### src/rtl/cdm_mult_pipe.sv
// Three-stage valid/ready pipelined unsigned multiplier with an optional
// carry-disregard mode for the low K product columns.
`timescale 1ns/1ps
module cdm_mult_pipe #(
    parameter int unsigned W    = 16,
    parameter int unsigned K    = 8,
    parameter int unsigned TAGW = 4
) (
    input  logic              clk,
    input  logic              rst,
    input  logic              in_valid,
    output logic              in_ready,
    input  logic [W-1:0]      in_a,
    input  logic [W-1:0]      in_b,
    input  logic              in_mode,
    input  logic [TAGW-1:0]   in_tag,
    output logic              out_valid,
    input  logic              out_ready,
    output logic [2*W-1:0]    out_r,
    output logic              out_mode,
    output logic [TAGW-1:0]   out_tag
);
    localparam int unsigned PW = 2 * W;

    logic              v1, v2, v3;
    logic              ld1, ld2, ld3;
    logic [W-1:0]      a1, b1;
    logic              m1, m2;
    logic [TAGW-1:0]   t1, t2;
    logic [PW-1:0]     hi2, lo2, lx2;
    logic [PW-1:0]     hi_n, lo_n, lx_n;

    always_comb begin
        ld3      = !v3 || out_ready;
        ld2      = !v2 || ld3;
        ld1      = !v1 || ld2;
        in_ready = ld1;
    end

    assign out_valid = v3;

    // hi: columns >= K summed with carries; lo: OR per low column;
    // lx: true sum of the low columns so the exact product is hi + lx.
    always_comb begin
        hi_n = '0;
        lo_n = '0;
        lx_n = '0;
        for (int unsigned i = 0; i < W; i++) begin
            for (int unsigned j = 0; j < W; j++) begin
                if (a1[i] & b1[j]) begin
                    if (i + j >= K) begin
                        hi_n = hi_n + (PW'(1) << (i + j));
                    end else begin
                        lx_n = lx_n + (PW'(1) << (i + j));
                        lo_n = lo_n | (PW'(1) << (i + j));
                    end
                end
            end
        end
    end

    always_ff @(posedge clk or posedge rst) begin
        if (rst) begin
            v1       <= 1'b0;
            v2       <= 1'b0;
            v3       <= 1'b0;
            a1       <= '0;
            b1       <= '0;
            m1       <= 1'b0;
            t1       <= '0;
            hi2      <= '0;
            lo2      <= '0;
            lx2      <= '0;
            m2       <= 1'b0;
            t2       <= '0;
            out_r    <= '0;
            out_mode <= 1'b0;
            out_tag  <= '0;
        end else begin
            if (ld1) begin
                v1 <= in_valid;
                if (in_valid) begin
                    a1 <= in_a;
                    b1 <= in_b;
                    m1 <= in_mode;
                    t1 <= in_tag;
                end
            end
            if (ld2) begin
                v2 <= v1;
                if (v1) begin
                    hi2 <= hi_n;
                    lo2 <= lo_n;
                    lx2 <= lx_n;
                    m2  <= m1;
                    t2  <= t1;
                end
            end
            // Output registers only change on a real load, so they hold under stall and when empty.
            if (ld3) begin
                v3 <= v2;
                if (v2) begin
                    out_r    <= m2 ? (hi2 + lo2) : (hi2 + lx2);
                    out_mode <= m2;
                    out_tag  <= t2;
                end
            end
        end
    end
endmodule

### config.mk
export PLATFORM = asap7
export DESIGN_NAME = cdm_mult_pipe
export DESIGN_NICKNAME = d
export VERILOG_FILES = /design/src/rtl/cdm_mult_pipe.sv
export SDC_FILE = /design/constraint.sdc
export NUM_CORES = 2
export LEC_CHECK = 0
export BUFFER_PORTS_ARGS = -buffer_cell BUFx2_ASAP7_75t_R
export CAP_MARGIN = 25
export CORE_AREA = 1 1 42.1 42.3
export CORNER = BC
export CTS_CLUSTER_DIAMETER = 10
export DETAILED_ROUTE_END_ITERATION = 8
export DIE_AREA = 0 0 43.1 43.3
export SLEW_MARGIN = 15
export SYNTH_ARGS = -nofsm -noshare
export SYNTH_HDL_FRONTEND = slang
export SYNTH_SLANG_ARGS = --single-unit
### constraint.sdc
# times in ps, capacitances in fF
create_clock -name clk -period 4200 [get_ports clk]
set_clock_uncertainty 5 [all_clocks]
set_input_delay 630 -clock clk [delete_from_list [all_inputs] [get_ports clk]]
set_output_delay 630 -clock clk [all_outputs]
set_load 5 [all_outputs]
# Yosys cells after proc, flatten, opt, wreduce, memory -nomap -nowiden
# Cells that the tools add are included.
totals:
  ff_bits: 178
  latchBits: 0
  ramBits: 0
  romBits: 0
  in_bits: 41
  wordCells: 828
  memories: 0
classes:
  n_addsub: 256
  n_mul: 0
  div: 0
  magnitude_cmp: 0
  n_eq_ne: 0
  shift: 0
  mux: 292
  bitwise: 256
  reduce_logical: 9
op_table:
  columns: ["cell", "n"]
  rows:
  - ["32-bit two-way mux", 255]
  - ["32-bit by 16-bit adder with 32-bit output (second input constant)", 16]
  - ["32-bit by 15-bit adder with 32-bit output (second input constant)", 15]
  - ["32-bit by 17-bit adder with 32-bit output (second input constant)", 15]
  - ["32-bit by 14-bit adder with 32-bit output (second input constant)", 14]
  - ["32-bit by 18-bit adder with 32-bit output (second input constant)", 14]
  - ["32-bit by 13-bit adder with 32-bit output (second input constant)", 13]
  - ["32-bit by 19-bit adder with 32-bit output (second input constant)", 13]
  - ["32-bit by 12-bit adder with 32-bit output (second input constant)", 12]
  - ["32-bit by 20-bit adder with 32-bit output (second input constant)", 12]
  - ["32-bit by 11-bit adder with 32-bit output (second input constant)", 11]
  - ["32-bit by 21-bit adder with 32-bit output (second input constant)", 11]
  - ["32-bit by 10-bit adder with 32-bit output (second input constant)", 10]
  - ["32-bit by 22-bit adder with 32-bit output (second input constant)", 10]
  - ["32-bit by 23-bit adder with 32-bit output (second input constant)", 9]
  - ["32-bit by 24-bit adder with 32-bit output (second input constant)", 8]
  - ["32-bit by 8-bit adder with 32-bit output (second input constant)", 8]
  - ["32-bit by 9-bit adder with 32-bit output (second input constant)", 8]
  - ["1-bit AND", 256]
  - ["32-bit by 25-bit adder with 32-bit output (second input constant)", 7]
  - ["32-bit by 7-bit adder with 32-bit output (second input constant)", 7]
  - ["32-bit by 26-bit adder with 32-bit output (second input constant)", 6]
  - ["32-bit by 6-bit adder with 32-bit output (second input constant)", 6]
  - ["32-bit by 27-bit adder with 32-bit output (second input constant)", 5]
  - ["other kinds (21)", 72]

# Longest topological paths before layout
depth:
  word_depth: 440
  ltp_mapped: 173
  ltp_nobuf: 166

# Worst setup path after synthesis
# No wires, ideal clock.
synth_path:
  path_kind: "register to register"
  from: "register b1[10]"
  to: "register hi2[31]"
  setup_time_ps: 14.7
  arrival_time_ps: 4165.4
  path_slack_ps: 15.0
  stages_incl_launch_ff: 166
  n_path_buf: 3
  period_less_slack_ps: 4185.0
  cell_sequence: "DFFASRHQNx1 -> BUFx12f -> OR4x2 -> OR3x1 -> AND4x1 -> AO21x2 -> MAJx2 -> XNOR2x2 -> OR2x2 -> BUFx2 -> FAx1 -> AND3x2 -> XOR2x2 -> XNOR2x2 -> XNOR2x2 -> XOR2x2 -> XNOR2x1 -> XNOR2x2 -> [... 130 more ...] -> XNOR2x2 -> XNOR2x2 -> XNOR2x2 -> XNOR2x2 -> XNOR2x2 -> XNOR2x2 -> XNOR2x2 -> XNOR2x2 -> XNOR2x2 -> XNOR2x2 -> XNOR2x2 -> XNOR2x2 -> XNOR2x2 -> XNOR2x2 -> XNOR2x2 -> XNOR2x1 -> XNOR2x1 -> OA21x2"
synth_lines:
  columns: ["element", "line_no", "source"]
  rows:
  - ["from (decl)", "27", "logic [W-1:0] a1, b1;"]
  - ["from (signal assigned)", "84", "b1 <= in_b;"]
  - ["to (signal assigned)", "92", "hi2 <= hi_n;"]
  - ["to (decl)", "30", "logic [PW-1:0] hi2, lo2, lx2;"]

==> results.json <==
{
  "clk_path_buf_depth": 2,
  "drc": 0,
  "critPathMostFrequentCell": "XNOR2x2",
  "final_cell_area_um2": 789,
  "ys_seq_elements": 124,
  "start_util_pct": 44.9,
  "cts_root_buffer": "BUFx8",
  "synthFlopType": "DFFASRHQNx1",
  "finalCritPeriodShare_pct": 97.3,
  "synth_area_um2": 755,
  "setup_ws_ps": 112,
  "dieArea_um2": 1870,
  "start_kind": "register",
  "synthTopCellsByArea": "XNOR2x2, XOR2x2, DFFASRHQNx1, AND2x2, NOR2x1",
  "drive_gt1_share_pct": 49.5,
  "place_area_um2": 772,
  "grt_overflow": 0,
  "slowest_stage": "DFFASRHQNx1",
  "cts_sinks": 124,
  "worstMarginPinSlew_ps": 222,
  "max_freq_mhz": 245,
  "boundaryPins": 80,
  "final_cell_mix": "XNOR2x2, AND2x2, INVx1",
  "die-height_um": 43.3,
  "avgSynthCellArea_um2": 0.117,
  "vias": 54700,
  "hold_buffers": 0,
  "wl_m3_um": 7660,
  "htreeDepth": 4,
  "required_ps": 4243,
  "worstHoldPathType": "register to register",
  "dp_hpwl_um": 12600,
  "drt_iter0_markers": 830,
  "synth_top_area_share_pct": 20.1,
  "yosysSeqAreaShare_pct": 6.22,
  "nets": 6814,
  "slew_violations": 0,
  "dp_slack_ps": -120,
  "hold_violations": 0,
  "yosys_warnings": 1,
  "drt.antenna.violating_nets": 0,
  "status": "completed",
  "area_delta_synth_final_pct": 4.44,
  "core_um2": 1680,
  "critPathCaptureType": "register",
  "ys_types": 72,
  "synth_top_cell_by_area": "XNOR2x2",
  "grt_use_total_pct": 9.57,
  "insertion_delay_ps": 66,
  "m4_wirelength_um": 1000,
  "grt_pass1_vias": 48700,
  "critPathArrivalTime_ps": 4131,
  "antenna_cells": 0,
  "die_x_um": 43.1,
  "numPortBuffers": 79,
  "gp_congestion": 0.579,
  "layout_commonest_cell": "XNOR2x2",
  "via_per_inst": 7.69,
  "async_reset_ff_share_pct": 100,
  "setup_viol": 0,
  "drt-wirelength-per-cell_um": 2.15,
  "cts_tree": "built",
  "slew_headroom_pct": 30.8,
  "firstDrtPassIters": 4,
  "max_stage_delay_ps": 50,
  "numCtsBuffers": 17,
  "path_max_fanout": 8,
  "critPathKind": "register to register",
  "routed_wirelength_um": 15300,
  "placementRows": 152,
  "m2_length_um": 6550,
  "grt_pass1_wl_um": 24000,
  "clk_pin_slew_ps": 10,
  "syn_inst": 6463,
  "maxCapViolations": 0,
  "hold_ws_ps": 35.3,
  "period_minus_slack_ps": 4088,
  "grt_max_degree": 50
}
==> metal layers <==
| layer | up-vias | GRT usage, % | part of all wire (%) |
|---|---|---|---|
| M1 | 22100 | - | - |
| M2 | 30700 | 23.8 | 43 |
| M3 | 1749 | 20.2 | 50 |
| M4 | 83 | 1.57 | 6.6 |
| M5 | 0 | 0.456 | 0.35 |
| M6 | 0 | 0 | 0 |
| M7 | - | 0 | 0 |
==> stage by stage <==
stage                     std cells  utilization [%]  setup TNS, ps
after floorplan                6600                -              0
after global placement         6994             45.8          -87.5
after detailed placement       7001             45.9           -155
after CTS                      7042             46.4              0
after global routing           7119             46.8         -0.971
final                          7119             46.8              0
==> logic make-up after synthesis <==
family                     count (synthesis)  synth area share, %
other                                      2               0.0116
DFF                                      124                 6.22
buffers and inverters                    672                 5.27
AOI/OAI and AO/OA                       1349                 19.8
xor gates and xnor gates                1461                 31.2
adders and majority gates                171                 3.43
and+or+nand+nor                         2684                 34.0
==> worst max-delay path, delay by kind of cell (launching register included) <==
family / cells / cell delay [ps]
XOR/XNOR: 92 / 2262
AND/OR/NAND/NOR: 27 / 600
AO/OA/AOI/OAI: 24 / 516
adder cells (fa/ha/maj): 11 / 326
buffers and inverters: 19 / 283
flip-flops: 1 / 50
==> cell type report <==
class	count	area [µm²]
clock inverter	14	2.35
timing repair buffer	285	25.5
clock buffer	18	5.54
tap	381	11.1
fill	8967	895
multi-input combinational	5665	669
inverter	493	21.9
sequential	124	47.0
tie	139	6.08
==> path summary, 6_finish.rpt <==
| kind | slack, ps | cells after the start | from | end |
|---|---|---|---|---|
| hold reg to reg | 35 | 1 | lo2[3] | lo2[3] |
| min in group asynchronous | 575 | 2 | rst | out_r[6] |
| setup reg to reg | 112 | 173 | a1[1] | hi2[31] |
| max in group asynchronous | 3498 | 3 | rst | hi2[10] |
| hold / removal | 35 | 1 | lo2[3] | lo2[3] |
| setup / recovery | 112 | 173 | a1[1] | hi2[31] |
==> cell usage after synthesis, drive strengths merged (75+ instances only) <==
cell type / n
AND2: 519
AND3: 398
AND4: 93
AO21: 440
AOI21: 108
BUF: 179
DFFASRHQN: 124
INV: 493
MAJ: 123
NAND2: 368
NAND3: 85
NOR2: 456
NOR3: 77
OA21: 368
OA211: 103
OAI21: 105
OR2: 231
OR3: 325
OR4: 75
XNOR2: 1036
XOR2: 425
==> flip-flops by register name, summed over array words and instances (netlist names), 4 cells and up <==
name	flops
out_r	32
a1	16
lo2	7
t2	4
lx2	11
out_tag	4
t1	4
b1	16
hi2	24
==> what timing repair did <==
action / in CTS / in global routing
setup buffers: 9 / 77
endpoints found under the setup margin: 3 / 3
pin swaps: 6 / 73
resized for setup: 1 / 32
Power is not shown: default switching activity piles up to over one toggle a cycle in this logic, so the estimate is an artifact.
